### src/rtl/fault_campaign_pkg.sv
// Shared types and default constants for the fault campaign sequencer.
package fault_campaign_pkg;

  typedef enum logic [2:0] {
    ST_IDLE,
    ST_RUN_G,
    ST_FLUSH_G,
    ST_RUN_F,
    ST_FLUSH_F,
    ST_REPORT,
    ST_FIN
  } state_t;

  localparam int DEF_FID_W  = 10;
  localparam int DEF_RESP_W = 30;

  // One reported fault outcome at the default widths.
  typedef struct packed {
    logic [DEF_FID_W-1:0]  fid;
    logic                  detected;
    logic [DEF_RESP_W-1:0] signature;
  } result_t;

  // x^60 + x^59 + 1 in Galois form (x^60 implied by the shift-out bit).
  localparam logic [59:0] LFSR_POLY_60 = 60'h800000000000001;
  localparam logic [59:0] LFSR_SEED_60 = 60'hC39E12A84D7B055;
  // x^30 + x^6 + x^4 + x + 1 in Galois form.
  localparam logic [29:0] MISR_POLY_30 = 30'h00000053;

  // True when a power-of-two period divides the step index.
  function automatic logic period_hit(input logic [31:0] k, input int unsigned per);
    return (k & (per - 1)) == 32'd0;
  endfunction

endpackage

### src/rtl/galois_shift_reg.sv
// Galois shift register with parallel XOR input; used as both LFSR and MISR.
module galois_shift_reg #(
  parameter int               WIDTH   = 30,
  parameter logic [WIDTH-1:0] POLY    = '0,
  parameter logic [WIDTH-1:0] RST_VAL = '0
) (
  input  logic             clk,
  input  logic             rst,
  input  logic             load,
  input  logic [WIDTH-1:0] load_val,
  input  logic             shift,
  input  logic [WIDTH-1:0] din,
  output logic [WIDTH-1:0] state_o,
  output logic [WIDTH-1:0] step_o
);

  logic [WIDTH-1:0] sr_q, sr_d;

  // One Galois step with the parallel input folded in; load has priority.
  always_comb begin
    step_o = {sr_q[WIDTH-2:0], 1'b0} ^ (sr_q[WIDTH-1] ? POLY : '0) ^ din;
    sr_d   = sr_q;
    if (load) begin
      sr_d = load_val;
    end else if (shift) begin
      sr_d = step_o;
    end
  end

  // Register with synchronous reset.
  always_ff @(posedge clk) begin
    if (rst) begin
      sr_q <= RST_VAL;
    end else begin
      sr_q <= sr_d;
    end
  end

  assign state_o = sr_q;

endmodule

### src/rtl/fault_campaign_sequencer.sv
// Golden pass followed by one pass per fault ID; compares each MISR signature
// against the golden one and streams the outcome out over valid/ready.
module fault_campaign_sequencer
  import fault_campaign_pkg::*;
#(
  parameter int                STIM_W    = 60,
  parameter int                RESP_W    = 30,
  parameter int                FID_W     = 10,
  parameter int                STEP_W    = 16,
  parameter int                LO_BITS   = 18,
  parameter int                MID_BITS  = 22,
  parameter int                HI_PER    = 2,
  parameter int                MID_PER   = 8,
  parameter int                LO_PER    = 64,
  parameter logic [STIM_W-1:0] LFSR_POLY = LFSR_POLY_60,
  parameter logic [STIM_W-1:0] LFSR_SEED = LFSR_SEED_60,
  parameter logic [RESP_W-1:0] MISR_POLY = MISR_POLY_30
) (
  input  logic              clk,
  input  logic              rst,
  input  logic              start,
  input  logic [FID_W-1:0]  fid_start,
  input  logic [FID_W-1:0]  fid_end,
  input  logic [STEP_W-1:0] num_steps,
  output logic [STIM_W-1:0] stim,
  input  logic [RESP_W-1:0] resp,
  output logic              fault_en,
  output logic [FID_W-1:0]  fault_id,
  output logic              busy,
  output logic              done,
  output logic              res_valid,
  input  logic              res_ready,
  output logic [FID_W-1:0]  res_fid,
  output logic              res_detected,
  output logic [RESP_W-1:0] res_signature,
  output logic [FID_W:0]    detected_count
);

  state_t            state_q, state_d;
  logic [FID_W-1:0]  fid_start_q, fid_start_d, fid_end_q, fid_end_d;
  logic [STEP_W-1:0] n_q, n_d, k_q, k_d;
  logic [STIM_W-1:0] stim_q, stim_d;
  logic [FID_W-1:0]  fault_id_q, fault_id_d;
  logic [RESP_W-1:0] golden_q, golden_d;
  logic [FID_W-1:0]  res_fid_q, res_fid_d;
  logic              res_det_q, res_det_d;
  logic [RESP_W-1:0] res_sig_q, res_sig_d;
  logic [FID_W:0]    det_cnt_q, det_cnt_d;

  logic              pass_start, in_run, misr_abs, last_fault, has_faults;
  logic              hit_lo, hit_mid, hit_hi;
  logic [STIM_W-1:0] lfsr_q, lfsr_step_unused;
  logic [RESP_W-1:0] misr_q, misr_step;

  assign last_fault = (fault_id_q + FID_W'(1)) == fid_end_q;
  assign has_faults = fid_start_q < fid_end_q;
  assign hit_lo     = period_hit(32'(k_q), LO_PER);
  assign hit_mid    = period_hit(32'(k_q), MID_PER);
  assign hit_hi     = period_hit(32'(k_q), HI_PER);

  galois_shift_reg #(.WIDTH(STIM_W), .POLY(LFSR_POLY), .RST_VAL(LFSR_SEED)) u_lfsr (
    .clk     (clk),
    .rst     (rst),
    .load    (pass_start),
    .load_val(LFSR_SEED),
    .shift   (in_run),
    .din     ('0),
    .state_o (lfsr_q),
    .step_o  (lfsr_step_unused)
  );

  galois_shift_reg #(.WIDTH(RESP_W), .POLY(MISR_POLY), .RST_VAL('0)) u_misr (
    .clk     (clk),
    .rst     (rst),
    .load    (pass_start),
    .load_val('0),
    .shift   (misr_abs),
    .din     (resp),
    .state_o (misr_q),
    .step_o  (misr_step)
  );

  // State register.
  always_ff @(posedge clk) begin
    if (rst) begin
      state_q <= ST_IDLE;
    end else begin
      state_q <= state_d;
    end
  end

  // Next-state logic; a zero-step pass jumps straight to its FLUSH state.
  always_comb begin
    state_d = state_q;
    case (state_q)
      ST_IDLE:    if (start) state_d = (num_steps == '0) ? ST_FLUSH_G : ST_RUN_G;
      ST_RUN_G:   if (k_q == n_q - STEP_W'(1)) state_d = ST_FLUSH_G;
      ST_FLUSH_G: begin
        if (!has_faults)      state_d = ST_FIN;
        else if (n_q == '0)   state_d = ST_FLUSH_F;
        else                  state_d = ST_RUN_F;
      end
      ST_RUN_F:   if (k_q == n_q - STEP_W'(1)) state_d = ST_FLUSH_F;
      ST_FLUSH_F: state_d = ST_REPORT;
      ST_REPORT: begin
        if (res_ready) begin
          if (last_fault)     state_d = ST_FIN;
          else if (n_q == '0) state_d = ST_FLUSH_F;
          else                state_d = ST_RUN_F;
        end
      end
      ST_FIN:     state_d = ST_IDLE;
      default:    state_d = ST_IDLE;
    endcase
  end

  // Status outputs and datapath strobes decoded from the state.
  always_comb begin
    busy       = state_q != ST_IDLE;
    done       = state_q == ST_FIN;
    res_valid  = state_q == ST_REPORT;
    fault_en   = (state_q == ST_RUN_F) || (state_q == ST_FLUSH_F) || (state_q == ST_REPORT);
    in_run     = (state_q == ST_RUN_G) || (state_q == ST_RUN_F);
    // The first RUN cycle has no preceding stim update, so it absorbs nothing.
    misr_abs   = (in_run && (k_q != '0)) ||
                 (((state_q == ST_FLUSH_G) || (state_q == ST_FLUSH_F)) && (n_q != '0));
    pass_start = ((state_q == ST_IDLE) && start) ||
                 ((state_q == ST_FLUSH_G) && has_faults) ||
                 ((state_q == ST_REPORT) && res_ready && !last_fault);
  end

  // Campaign datapath: stimulus lanes, step counter, golden and result capture.
  always_comb begin
    fid_start_d = fid_start_q;
    fid_end_d   = fid_end_q;
    n_d         = n_q;
    k_d         = k_q;
    stim_d      = stim_q;
    fault_id_d  = fault_id_q;
    golden_d    = golden_q;
    res_fid_d   = res_fid_q;
    res_det_d   = res_det_q;
    res_sig_d   = res_sig_q;
    det_cnt_d   = det_cnt_q;

    if ((state_q == ST_IDLE) && start) begin
      fid_start_d = fid_start;
      fid_end_d   = fid_end;
      n_d         = num_steps;
      det_cnt_d   = '0;
    end

    if (pass_start) begin
      k_d = '0;
    end else if (in_run) begin
      k_d = k_q + STEP_W'(1);
    end

    if (in_run) begin
      for (int b = 0; b < STIM_W; b++) begin
        if (b < LO_BITS) begin
          if (hit_lo) stim_d[b] = lfsr_q[b];
        end else if (b < LO_BITS + MID_BITS) begin
          if (hit_mid) stim_d[b] = lfsr_q[b];
        end else begin
          if (hit_hi) stim_d[b] = lfsr_q[b];
        end
      end
    end

    // The final absorption and its capture share the same edge.
    if (state_q == ST_FLUSH_G) begin
      golden_d = misr_step;
      if (has_faults) fault_id_d = fid_start_q;
    end

    if (state_q == ST_FLUSH_F) begin
      res_fid_d = fault_id_q;
      res_sig_d = misr_step;
      res_det_d = misr_step != golden_q;
    end

    if ((state_q == ST_REPORT) && res_ready) begin
      if (res_det_q && (det_cnt_q != '1)) det_cnt_d = det_cnt_q + 1'b1;
      if (!last_fault) fault_id_d = fault_id_q + FID_W'(1);
    end
  end

  // Datapath registers, all cleared by reset.
  always_ff @(posedge clk) begin
    if (rst) begin
      fid_start_q <= '0;
      fid_end_q   <= '0;
      n_q         <= '0;
      k_q         <= '0;
      stim_q      <= '0;
      fault_id_q  <= '0;
      golden_q    <= '0;
      res_fid_q   <= '0;
      res_det_q   <= 1'b0;
      res_sig_q   <= '0;
      det_cnt_q   <= '0;
    end else begin
      fid_start_q <= fid_start_d;
      fid_end_q   <= fid_end_d;
      n_q         <= n_d;
      k_q         <= k_d;
      stim_q      <= stim_d;
      fault_id_q  <= fault_id_d;
      golden_q    <= golden_d;
      res_fid_q   <= res_fid_d;
      res_det_q   <= res_det_d;
      res_sig_q   <= res_sig_d;
      det_cnt_q   <= det_cnt_d;
    end
  end

  assign stim           = stim_q;
  assign fault_id       = fault_id_q;
  assign res_fid        = res_fid_q;
  assign res_detected   = res_det_q;
  assign res_signature  = res_sig_q;
  assign detected_count = det_cnt_q;

endmodule

### config.mk
export PLATFORM = asap7
export DESIGN_NAME = fault_campaign_sequencer
export DESIGN_NICKNAME = d
export VERILOG_FILES = /design/src/rtl/fault_campaign_pkg.sv /design/src/rtl/galois_shift_reg.sv /design/src/rtl/fault_campaign_sequencer.sv
export SDC_FILE = /design/constraint.sdc
export NUM_CORES = 1
export LEC_CHECK = 0
export BUFFER_PORTS_ARGS = -buffer_cell BUFx2_ASAP7_75t_R
export CELL_PAD_IN_SITES_DETAIL_PLACEMENT = 1
export CELL_PAD_IN_SITES_GLOBAL_PLACEMENT = 1
export CORE_ASPECT_RATIO = 0.5
export CORE_MARGIN = 1.5
export CORE_UTILIZATION = 47
export CORNER = TC
export DETAILED_ROUTE_END_ITERATION = 16
export GPL_TIMING_DRIVEN = 0
export PLACE_DENSITY_LB_ADDON = 0.1
export REMOVE_ABC_BUFFERS = 1
export SLEW_MARGIN = 20
export SYNTH_ARGS = -nofsm -noshare
export SYNTH_HDL_FRONTEND = slang
export SYNTH_SLANG_ARGS = --single-unit
### constraint.sdc
# times in ps, capacitances in fF
create_clock -name clk -period 490 [get_ports clk]
set_input_delay 49 -clock clk [delete_from_list [all_inputs] [get_ports clk]]
set_output_delay 49 -clock clk [all_outputs]
set_load 0.5 [all_outputs]
==> results.md, run 1 <==
Outcome:
- The run finished with clean final reports.

Detailed routing:
- The DRC violation count after routing is 0.
- The total M4 wirelength after detailed routing is around 270 µm.
- The detail-routed via count per cell is roughly 7.6.
- After detailed routing, the average wire length per cell comes to about 2.4 µm.
- The M3 wire length is 2330 µm.
- The total number of vias is ~15000.
- The number of routed nets with antenna violations is 0.
- After detailed routing, the wire length on M2 is 1870 µm.
- The pre-antenna-repair detailed-routing pass consisted of 4 iterations.
- Wires add up to between 4000 and 5000 µm.
- The number of DRC violations after detailed-routing iteration 0 is between 300 and 400.

STA:
- The final hold violation count is 0.
- Between clock sinks in the finished design, the worst skew comes to between 10 and 15 ps.
- Measured against its own limit, the worst slew margin works out to 33.9%.
- The final critical path takes up roughly 97% of the cycle.
- The tightest hold margin is about 8 ps.
- For the pin with the worst max-slew slack, the measured transition is 211 ps.
- The final setup violation count is 0.
- Adding up every negative setup slack in the final design gives 0 ps.
- The final critical-path required period is 475 ps.
- The final count of pins violating max slew is 0.
- In the post-route analysis, the smallest setup slack over all paths is 14.7 ps.
- Setup repair after global routing left no endpoint under its margin.
- Static timing analysis puts the maximum clock frequency at 2100 MHz.

Yosys:
- For this run, the number of Yosys warnings is 1.
- The share of async-settable or async-resettable flops after synthesis is 0%.
- The synthesized area is roughly 210 µm².
- After synthesis the netlist holds a flip-flop and latch count of roughly 300.
- In the synthesized netlist, the number of instances is 1579.
- The number of different library cells in the post-synthesis netlist is 40.
- The sequential fraction of the synthesis area is a little over two fifths.
- The most instantiated flip-flop cell in the synthesis netlist is DFFHQNx1.
- Averaged over all synthesized cells, the footprint is roughly 0.13 µm².

Power and ir drop:
- For this design the ratio of total power to cell area is 14400 nW/µm².
- The proportion of total power due to net switching is between 30% and 40%.
- The internal power of the cells totals ~0.0022 W.
- The worst-case IR drop observed on VDD is between 0.004 and 0.005 V.
- Of the total power, combinational logic draws between 40% and 50%.
- The share of power burned in the clock network is 15.2%.
- For this design the total switching power over the nets is 0.00116 W.
- The static leakage is ~220 nW.
- Sequential cells burn between 30% and 40% of the power.

Floorplan:
- The initialized floorplan defines 54 standard-cell rows.
- The floorplan step set the die width to 32.7 µm.
- The chip height is between 15 and 20 µm.
- The core footprint is about 430 µm².
- The area of the die is a little under 600 µm².
- The starting density of the core is 47.9%.
- The top-level I/O count is approximately 200.

Clock tree:
- For the worst-skew pair, the clock arrives at the later sink with an insertion delay of around 89 ps.
- TritonCTS built the clock tree.
- The clock passes through at most 3 buffers.
- The clock transition at the register clock pins on the worst setup and hold paths after CTS is 18 ps.
- The total clock buffers created by CTS is 16.
- The clock root buffer master is BUFx8.
- CTS built an H-tree with a depth of 1.
- The tree built by TritonCTS fans out to about 300 sinks.

Finish:
- The post-route netlist has 43.7% of its cells at a drive strength greater than 1.
- The finished cells cover ~230 µm².
- The number of antenna diodes in the final layout is 0.
- The signed area change from the synthesized netlist to the final layout is 12.6%.
- In the layout the commonest cells are DFFHQNx1 (291), BUFx2 (221), OA211x2 (207).
- The total number of nets in the final design is roughly 1800.
- After the flow finishes, the layout carries non-filler instances totaling 1906.
- The library cell used most frequently in the layout, excluding fill and tap cells, is DFFHQNx1.

Worst setup path:
- The critical path class is reg -> reg.
- The reg-to-reg setup timing slack is about 15 ps.
- At the worst endpoint, the required time is between 500 and 600 ps.
- The critical-path maximum fanout is 26.
- STA classifies the critical path endpoint as a flop.
- The count of cells along the worst register-to-register path is 10.
- The data arrival time of the critical path is 548 ps.
- The kind of launch point of the worst setup path is a flop.

Place:
- The half-perimeter wire length of the detailed placement result is between 3000 and 4000 µm.
- The placed cell area is 223 µm².
- The total instance count after detailed placement is ~1800.
- In this run the tool buffered the top-level ports with between 150 and 200 buffer cells.
- Before CTS, the worst setup slack after placement is -145 ps.
- The final weighted congestion in routability-driven placement is roughly 0.55.

Job:
- The max-cap violation count is 0.

Worst hold path:
- The worst hold path was traced through 3 stages.
- The worst hold path class is in -> reg.

Global routing:
- Entering global routing, the biggest net connects 58 pins.
- The first global-routing pass estimated between 7000 and 8000 µm of wire.
- The number of global-route vias before repair is between 10000 and 15000.
- The sum of overflow across all layers after global routing is 0.
- Global routing used a little under a tenth of the available tracks across all layers.
worst paths after layout:
kind / startpoint / end
max reg2reg: state_q[2]$_SDFFE_PP0P_ / k_q[15]$_SDFFE_PP0P_
min: fid_end[2] / fid_end_q[2]$_SDFFE_PP0P_
max: state_q[2]$_SDFFE_PP0P_ / k_q[15]$_SDFFE_PP0P_
min reg2reg: detected_count[10]$_SDFF_PP0_ / detected_count[10]$_SDFF_PP0_
cell families after synthesis:
| logic type | count (synthesis) | synth area share (%) |
|---|---|---|
| flops | 297 | 41.7 |
| fa+ha+maj | 2 | 0.126 |
| buf+inv | 318 | 8.58 |
| xor+xnor | 97 | 7.50 |
| compound gates | 369 | 19.9 |
| simple gates | 496 | 22.1 |
final cells by class:
type | instances | area [µm²]
fillers | 2973 | 199
multi-input cells | 966 | 104
flip-flops and latches | 297 | 86.7
repair buffers | 271 | 23.5
inverters | 208 | 9.24
clock buffers | 26 | 6.20
well taps | 136 | 3.97
clock inverters | 2 | 0.146
critical path, cell delays in order (launching register included):
cell and delay (ps):
DFFHQNx3 70, BUFx16f 27, BUFx12f 26, INVx5 23, OR5x1 61, OR3x1 41, OR2x2 35, OR4x1 52
OR3x1 39, XOR2x2 36, AND3x1 24
state kept, by name, indices dropped and copies added, names as in the netlist, 3 cells and up:
register        flops
detected_count     11
fault_id           10
fid_end_q          10
fid_start_q        10
golden_q           30
k_q                16
n_q                16
res_fid            10
res_signature      30
state_q             3
stim               60
u_lfsr.state_o     60
u_misr.state_o     30
per-stage QoR:
stage               utilization, %  power (W)
finish                        53.9    0.00336
global route                  53.9    0.00348
CTS                           53.6    0.00337
detailed placement            51.5    0.00286
global placement              50.1    0.00279
floorplan                        -    0.00248
cells in the mapped netlist (2+ instances only):
cell | instances | area (µm²)
DFFHQNx1 | 297 | 86.6
INVx1 | 208 | 9.10
OA211x2 | 207 | 24.1
NAND2x1 | 174 | 15.2
BUFx2 | 97 | 7.07
XNOR2x2 | 86 | 13.8
OR3x1 | 75 | 6.56
AO21x1 | 60 | 5.25
AND3x1 | 56 | 4.90
OA21x2 | 53 | 5.41
AND2x2 | 51 | 4.46
NOR2x1 | 45 | 3.94
OR2x2 | 29 | 2.54
OR4x1 | 22 | 2.25
OR5x1 | 14 | 1.63
AND3x4 | 11 | 2.25
AND4x1 | 11 | 1.12
XOR2x2 | 11 | 1.76
AO32x1 | 10 | 1.17
AOI21x1 | 10 | 1.17
OAI21x1 | 9 | 1.05
BUFx3 | 8 | 0.700
AO22x1 | 7 | 0.919
AND5x1 | 3 | 0.350
AO221x1 | 3 | 0.437
NOR3x1 | 3 | 0.481
OAI22x1 | 3 | 0.437
BUFx12f | 2 | 0.525
BUFx6f | 2 | 0.292
MAJx2 | 2 | 0.262
power by group through the flow:
stage	Sequential [W]	Clock (W)	Combinational (W)
2_1_floorplan	0.00132	0	0.00116
3_3_place_gp	0.00134	0	0.00144
3_5_place_dp	0.00134	0	0.00152
4_1_cts	0.00131	0.000515	0.00155
5_1_grt	0.00131	0.000535	0.00163
6_report	0.00130	0.000510	0.00155
routing by layer:
metal / global-route usage, % / share of wire (%) / vias up
M1: - / - / 5676
M2: 21.1 / 40 / 8080
M3: 20.2 / 50 / 603
M4: 1.67 / 5.8 / 197
M5: 2.03 / 3.8 / 0
M6: 0 / 0 / 0
M7: 0 / 0 / -
what timing repair did:
action / CTS / global route
pin swaps: 2 / 2
endpoints found under the setup margin: 131 / 77
hold endpoints to repair: 21 / 0
gates cloned: 2 / 0
setup buffers: 4 / 16
hold buffers: 21 / 0
gates resized for setup: 10 / 10
Note: power is estimated with default switching activity, not from simulation.
==> inputs of run 2 (changes only) <==
- CORE_UTILIZATION: 47 -> 35
==> run 2 against run 1 <==
Final area up 0.45%; wire length up 7.4%; via count up 0.66%; clock skew up 0.056 ps; setup slack worse by 2.0 ps; first-iteration DRC count down 3.6%; critical path depth unchanged; non-clock buffer count up 3; hold slack worse by 1.2 ps; die area up 30%; total power up 0.26%; largest cell class unchanged.
==> results.md, run 2 (synthesis gave the netlist of run 1 again) <==
Outcome:
- The run finished with clean final reports.

STA:
- The final hold violation count came to 0.
- Across the routed clock network, the largest skew measured is 10.5 ps.
- Setup violations remaining at the end of the flow were counted as 0.
- In the post-route analysis, the smallest setup slack over all paths is approximately 13 ps.
- The worst relative slew slack is 37.4%.
- Derived from the worst setup path, the maximum achievable clock frequency is 2100 MHz.
- The slew at the pin with the worst max-slew slack is around 200 ps.
- The final count of pins violating max slew is 0.
- The part of the cycle the worst path needs is between 90% and 100%.
- The aggregate negative setup slack is 0 ps.
- The clock period could shrink to roughly 480 ps.

Worst setup path:
- The critical-path maximum fanout is 26.
- The data arrival time of the critical path is between 500 and 600 ps.
- The critical path runs through a total of 10 cells.
- In this run the register-to-register setup slack is approximately 13 ps.
- The capture instance of the worst register-to-register path is k_q[15]$_SDFFE_PP0P_.
- The required time of the critical path is between 500 and 600 ps.
- Among cell families on the critical path, the largest total delay comes from simple AND/OR/NAND/NOR gates.
- The cell with the biggest individual delay on the critical path is DFFHQNx3.
- The highest cell delay on the worst timing path is between 70 and 80 ps.
- STA classifies the critical path endpoint as a flop.
- The number of buffers and inverters on the critical path is 3.
- The worst setup path is launched from a flop.
- The critical path class is reg -> reg.
- Walking the worst path, the cells encountered are BUFx16f -> BUFx16f -> INVx5 -> OR5x1 -> OR3x1 -> OR2x2 -> OR4x1 -> OR3x1 -> XOR2x2 -> AND3x1.
- The count of cells along the worst register-to-register path is 10.
- Following the worst setup path forward leads to its endpoint at k_q[15]$_SDFFE_PP0P_.
- The launch point of the critical path is state_q[2]$_SDFFE_PP0P_.
- The startpoint identified for the worst register-to-register timing path is state_q[2]$_SDFFE_PP0P_.

Place:
- The final weighted congestion in routability-driven placement is 0.537.
- Port buffering added around 200 buffers.
- The worst setup slack after placement is -153 ps.
- Including well taps, the total number of placed cells is 1859.
- The half-perimeter wire length of the detailed placement result is around 3500 µm.

Power and ir drop:
- The analysis attributes to cell leakage a power of 223 nW.
- Across the VDD grid, the largest voltage drop is 0.00371 V.
- The power per cell area is 14400 nW/µm².

Worst hold path:
- In this run the worst hold path is classified as in -> reg.
- The beginning of the worst hold path is fid_end[3].

Finish:
- The area of the multi-input gates is between 100 and 150 µm².
- Counting the fill cells in the layout gives 3455.
- Summing all flip-flop and latch instances after layout gives slightly below 90 µm².
- In the layout the commonest cells are DFFHQNx1 (291), BUFx2 (221), OA211x2 (207).
- The antenna diode count is 0.
- The most frequent standard cell in the layout excluding fill and tap cells is DFFHQNx1.
- The signed area change from the synthesized netlist to the final layout is 13.1%.
- In the final layout, the share of cells above drive strength 1 is between 40% and 50%.
- The total number of nets in the final design is approximately 1800.
- The count of non-filler cells in the finished layout is 1930.

Detailed routing:
- The detailed-route wire length is 4990 µm.
- The DRC violation count after routing is 0.
- The detail-routed via count per cell is 7.59.
- The detailed router finished its first iteration with roughly 290 violations.
- The number of routed nets with antenna violations is 0.
- For this block, the via count after detailed routing is 14700.
- The first detailed-routing pass took 4 iterations.
- Dividing the detail-routed wire length by the instance count gives 2.59 µm.

Job:
- The max-cap violation count is 0.

Global routing:
- The number of global-route vias before repair is ~14000.
- The first global-routing pass estimated 7550 µm of wire.
- The largest net degree at the start of global routing is 58.
- Global routing finished with a remaining overflow of 0.
- The global-route usage over all layers is around 7.7%.

Clock tree:
- The cell sitting at the root of the clock tree is a BUFx8.
- Counting along the longest clock path gives a buffer depth of 3.
- The H-tree level count is 1.
- Counting every sink on the clock net gives about 300.
- The later pin in the worst-skew pair is clocked with a latency of 89 ps.
- The total clock buffers created by CTS is 17.
- TritonCTS built the clock tree.
- The clock transition at the register clock pins on the worst setup and hold paths after CTS is between 20 and 25 ps.

Floorplan:
- After floorplanning, the core was sized to cover ~590 µm².
- The floorplan step defined a die boundary enclosing around 760 µm².
- The top-level I/O count is just under 200.
- The row count is 63.
- The die outline width is between 30 and 40 µm.
- Once the floorplan was initialized, standard cells occupied a little over a third of the core.
- The chip height is ~20 µm.
run 2: changes by cell type in the layout (fill, tap and decap cells not counted), sizes merged:
| cell | delta |
|---|---|
| AND2 | -1 |
| BUF | +3 |
| INV | -1 |
| CKINVDC | +1 |
run 2: per-layer routing:
layer	vias up	GRT usage (%)	wire [µm]	share of wire [%]
M1	5680	-	-	-
M2	8213	18.0	2140	43
M3	574	15.9	2430	49
M4	185	1.56	238	4.8
M5	0	1.64	194	3.9
M6	0	0	0	0
M7	-	0	0	0
run 2: through the flow:
stage | utilization [%] | cell area [µm²] | hold WS [ps] | total power, W
6_report | 40.1 | 235 | 6.63 | 0.00337
5_1_grt | 40.1 | 235 | 0.866 | 0.00351
4_1_cts | 39.8 | 233 | 3.56 | 0.00339
3_5_place_dp | 38.3 | 224 | 55.8 | 0.00288
3_3_place_gp | 37.2 | 218 | 55.5 | 0.00281
2_1_floorplan | - | 199 | 43.7 | 0.00248
run 2: worst min path at each step:
stage          slack (ps)                       endpoint  cells after the start
2_1_floorplan          44   detected_count[4]$_SDFF_PP0_                      1
3_3_place_gp           56  detected_count[10]$_SDFF_PP0_                      1
3_5_place_dp           56  detected_count[10]$_SDFF_PP0_                      1
4_1_cts                 4      fid_end_q[3]$_SDFFE_PP0P_                      3
5_1_grt               0.9      fid_end_q[3]$_SDFFE_PP0P_                      3
6_report                7      fid_end_q[3]$_SDFFE_PP0P_                      3
run 2: what timing repair did:
item | CTS | global route
endpoints found under the setup margin | 138 | 75
hold endpoints to repair | 21 | 0
hold buffers | 21 | 0
setup buffers | 4 | 17
gates cloned | 1 | 0
resized for setup | 13 | 8
pin swaps | 4 | 3
run 2: worst register-to-register path, stage delays in order, from the launching register on:
cell and delay (ps):
DFFHQNx3 71, BUFx16f 29, BUFx16f 30, INVx5 31, OR5x1 73, OR3x1 44
OR2x2 36, OR4x1 53, OR3x1 39, XOR2x2 35, AND3x1 24
run 2: layout make-up:
cell class | instances | area share (%)
Multi-Input combinational cell | 965 | 44.2
Tap cell | 158 | 1.96
Clock inverter | 2 | 0.193
Sequential cell | 297 | 37.0
Timing Repair Buffer | 274 | 10.2
Inverter | 208 | 3.94
Clock buffer | 26 | 2.53
run 2: power by group:
part	leakage, nW	total (W)	switching, W	internal (W)
registers	66.3	0.00130	0.000169	0.00113
logic	148	0.00156	0.000748	0.000811
clock network	9.30	0.000510	0.000259	0.000251
total	223	0.00337	0.00118	0.00220
==> inputs of run 3 (changes only) <==
- ABC_AREA: not set -> 1
==> run 3 against run 2 <==
Maximum frequency up 1.8%; setup slack better by 8.5 ps; combinational power down 36%; critical endpoint is now k_q[11]$_SDFFE_PP0P_; register-to-register slack better by 9 ps; critical path type unchanged; total power down 24%; highest routed layer unchanged; area after synthesis up 6.7%; cell count up 9.1%.
==> results.md, run 3 <==
Finish:
- The total number of nets in the final design is around 2000.
- The number of inserted filler cells in the final layout is between 3000 and 4000.
- The antenna diode count is 0.
- The most frequent standard cell in the layout excluding fill and tap cells is DFFHQNx1.
- Cells with a size suffix above 1 make up a little over two fifths of the layout.
- Leaving out fill and tap cells, the most frequent cells in the layout are DFFHQNx1 (291), BUFx2 (260), INVx1 (240).
- The signed area change from the synthesized netlist to the final layout is 14.3%.

Clock tree:
- At the later pin of the worst-skew pair, clock insertion delay measures about 91 ps.
- Clock tree synthesis inserted a total of 17 buffers.
- The largest buffer count on any clock path is 3.
- The clock tree from TritonCTS is built.
- CTS built an H-tree with a depth of 1.
- Clock-pin slew was measured on the worst setup and hold paths at roughly 17 ps.
- The clock root buffer master is BUFx8.
- The clock sink count is a little under 300.

STA:
- The final hold violation count is 0.
- The part of the cycle the worst path needs is approximately 96%.
- The final count of pins violating max slew was 0.
- Setup violations remaining at the end of the flow were counted as 0.
- The worst relative slew slack is approximately a quarter.
- Setup repair after global routing left no endpoint under its margin.
- For the pin with the worst max-slew slack, the measured transition is approximately 240 ps.
- Clock skew on the completed layout was measured at around 10 ps.
- The maximum clock frequency is roughly 2100 MHz.
- The routed design could run at a clock period as short as between 400 and 500 ps.
- The aggregate negative setup slack is 0 ps.

Yosys:
- By instance count, the leading cell after synthesis is DFFHQNx1.
- The sequential fraction of the synthesis area is 39.1%.
- After synthesis, the cell types taking the most area are DFFHQNx1 (39%), OA21x2 (11%), NAND2x1 (7.2%), INVx1 (4.9%), AOI21x1 (3.7%).
- In the synthesized netlist the async set-or-reset flop fraction comes to 0%.
- The mapped netlist covers ~220 µm².
- The number of different library cells in the post-synthesis netlist is 38.
- The cell count after synthesis is between 1500 and 2000.
- In the synthesized netlist, the cells that appear most often are DFFHQNx1 (297), INVx1 (248), OA21x2 (234), NAND2x1 (183), BUFx2 (85).
- The post-synthesis average cell area is approximately 0.13 µm².
- The number of synthesized register bits is between 200 and 300.
- The most used flip-flop cell after synthesis is DFFHQNx1.
- The portion of synthesized cell area occupied by the leading cell type is about two fifths.
- The yosys synthesis warning count is 1.
- The largest total area in the synthesized netlist belongs to DFFHQNx1.

Power and ir drop:
- The sequential group share of total power is 40.2%.
- The net load switching power is 0.000876 W.
- The power consumption is between 0.002 and 0.003 W.
- The fraction of power consumed by combinational cells is about two fifths.
- Net switching is roughly 34% of the power.
- Summed over all cells, the static leakage comes to between 200 and 250 nW.
- The worst-case IR drop observed on VDD is between 0.003 and 0.004 V.
- The power per cell area is between 10000 and 15000 nW/µm².
- The share of power burned in the clock network is between 20% and 30%.
- The design internal power is approximately 0.0017 W.

Place:
- The number of buffer cells added on primary ports is ~200.
- The final weighted congestion in routability-driven placement is ~0.54.
- Detailed placement finished with a half-perimeter wire length of 3830 µm.

Global routing:
- The sum of overflow across all layers after global routing is 0.
- The global-route usage over all layers is roughly 7.6%.
- The wire length of the first global-routing pass is 7920 µm.
- Entering global routing, the biggest net connects 45 pins.
- The number of global-route vias before repair came to 14800.

Detailed routing:
- Wire segments on M3 add up to approximately 2600 µm in the final route.
- The first-pass iteration count of the detailed router is 4.
- The detailed-route wire length is 5110 µm.
- The total number of vias is around 15000.
- The number of DRC violations after detailed-routing iteration 0 is 235.
- The detail route stage leaves a number of antenna-violating nets equal to 0.
- The final routed wire length divided by cell count is 2.43 µm.
- The detail-routed via count per cell is just over 7.
- The DRC violation count after routing is 0.
- In the final routing, the length of wire on M2 measures roughly 2200 µm.
- The routed design uses approximately 180 µm of M4 wire.

Outcome:
- The flow ran to the end, and the final reports show no timing, DRC or antenna violations.

Floorplan:
- The starting density of the core is a little over a third.
- The area of the die is about 800 µm².
- The chip height is approximately 21 µm.
- In this run the core area contains 65 standard-cell rows.
- The total area inside the core boundary comes to around 620 µm².
- Pin placement for this block handled approximately 200 I/O pins.
- The die outline width is approximately 39 µm.

Worst setup path:
- The critical path capture point type is a flop.
- Tracing the worst setup path back leads to its startpoint at state_q[0]$_SDFFE_PP0P_.
- The worst register-to-register path has a setup slack of 21 ps.
- The critical path ends at k_q[11]$_SDFFE_PP0P_.
- The capture instance of the worst register-to-register path is k_q[11]$_SDFFE_PP0P_.
- At the worst endpoint, the arrival time is ~540 ps.
- The start of the worst register-to-register path is state_q[0]$_SDFFE_PP0P_.
- The worst setup path is launched from a flop.
- The number of cells on the worst reg-to-reg path is 11.
- The critical path in this run is classified as reg -> reg.
- STA puts the critical path data required time at approximately 560 ps.
- Along the worst path, the maximum fanout reaches 15.

Job:
- Across the run, the number of max-cap violations was 0.

Worst hold path:
- The path class of the tightest hold or removal check is in -> reg.
[run 3: changes by cell type after synthesis, moves of 24 or more]
cell,before,now
OA21x2,53,234
OA211x2,207,56
AOI21x1,10,70
NOR2x2,0,49
XNOR2x2,86,37
OR3x1,75,31
INVx1,208,248
XOR2x2,11,49
NOR2x1,45,78
AND3x1,56,26
OR2x2,29,4
AOI211x1,1,25
[run 3: cell families after synthesis]
logic type	Yosys count	share of synthesized area, %
AND/OR/NAND/NOR	465	20.8
flip-flops	297	39.1
adder cells (fa/ha/maj)	5	0.296
buffers and inverters	349	8.84
XOR/XNOR	87	6.31
AO/OA/AOI/OAI	500	24.7
[run 3: timing repair]
action                                 CTS  global route
pin swaps                                2             0
endpoints found under the hold margin   39             0
resized for setup                       10             5
setup endpoints to repair              156            30
setup buffers                            4             7
hold buffers                            64             0
[run 3: worst min path at each step]
| stage | startpoint | endpoint | cells after the start |
|---|---|---|---|
| final | num_steps[11] | n_q[11]$_SDFFE_PP0P_ | 3 |
| after global routing | num_steps[13] | n_q[13]$_SDFFE_PP0P_ | 3 |
| after CTS | num_steps[13] | n_q[13]$_SDFFE_PP0P_ | 3 |
| after detailed placement | stim[34]$_SDFFE_PP0P_ | stim[34]$_SDFFE_PP0P_ | 1 |
| after global placement | detected_count[4]$_SDFF_PP0_ | detected_count[4]$_SDFF_PP0_ | 1 |
| after floorplan | rst | detected_count[10]$_SDFF_PP0_ | 1 |
[run 3: cell type report]
type | instances | area (µm²) | share of cell area (%)
Sequential cell | 297 | 86.7 | 34.2
Timing Repair Buffer | 311 | 28.4 | 11.2
Multi-Input combinational cell | 1057 | 115 | 45.6
Clock buffer | 24 | 6.28 | 2.48
Clock inverter | 4 | 0.437 | 0.173
Tap cell | 163 | 4.75 | 1.88
Inverter | 250 | 11.2 | 4.41
[run 3: critical path: stages, from the launching register on]
cell and delay, ps:
DFFHQNx2 78, INVx2 35, NAND2x2 32, BUFx6f 33, INVx3 32, AND3x2 51
AND3x1 40, AND3x1 40, AND3x1 35, NAND2x1 23, OR3x1 37, AOI21x1 13
[run 3: per-stage QoR]
step / cell area (µm²) / setup WS (ps) / hold WS (ps) / utilization, % / std cells
after floorplan: 213 / -532 / 43.7 / - / 1604
after global placement: 232 / -835 / 52.9 / 37.2 / 1962
after detailed placement: 240 / -138 / 53.1 / 38.6 / 2003
after CTS: 252 / 1.24 / 0.453 / 40.5 / 2099
after global routing: 253 / 0.744 / 0.489 / 40.6 / 2106
final: 253 / 21.3 / 7.00 / 40.6 / 2106
[run 3: per-layer routing]
layer  global-route usage (%)  vias up  share of wire (%)
M1                          -     5970                  -
M2                       17.3     8258                 42
M3                       16.3      432                 50
M4                       1.43      197                3.5
M5                       1.62        0                3.7
M6                          0        0                  0
M7                          0        -                  0
[run 3: power by group through the flow]
stage | combinational, W | clock, W | sequential [W]
6_report | 0.000999 | 0.000538 | 0.00103
5_1_grt | 0.00106 | 0.000568 | 0.00104
4_1_cts | 0.00101 | 0.000548 | 0.00103
3_5_place_dp | 0.000994 | 0 | 0.00106
3_3_place_gp | 0.000958 | 0 | 0.00106
2_1_floorplan | 0.000778 | 0 | 0.00105
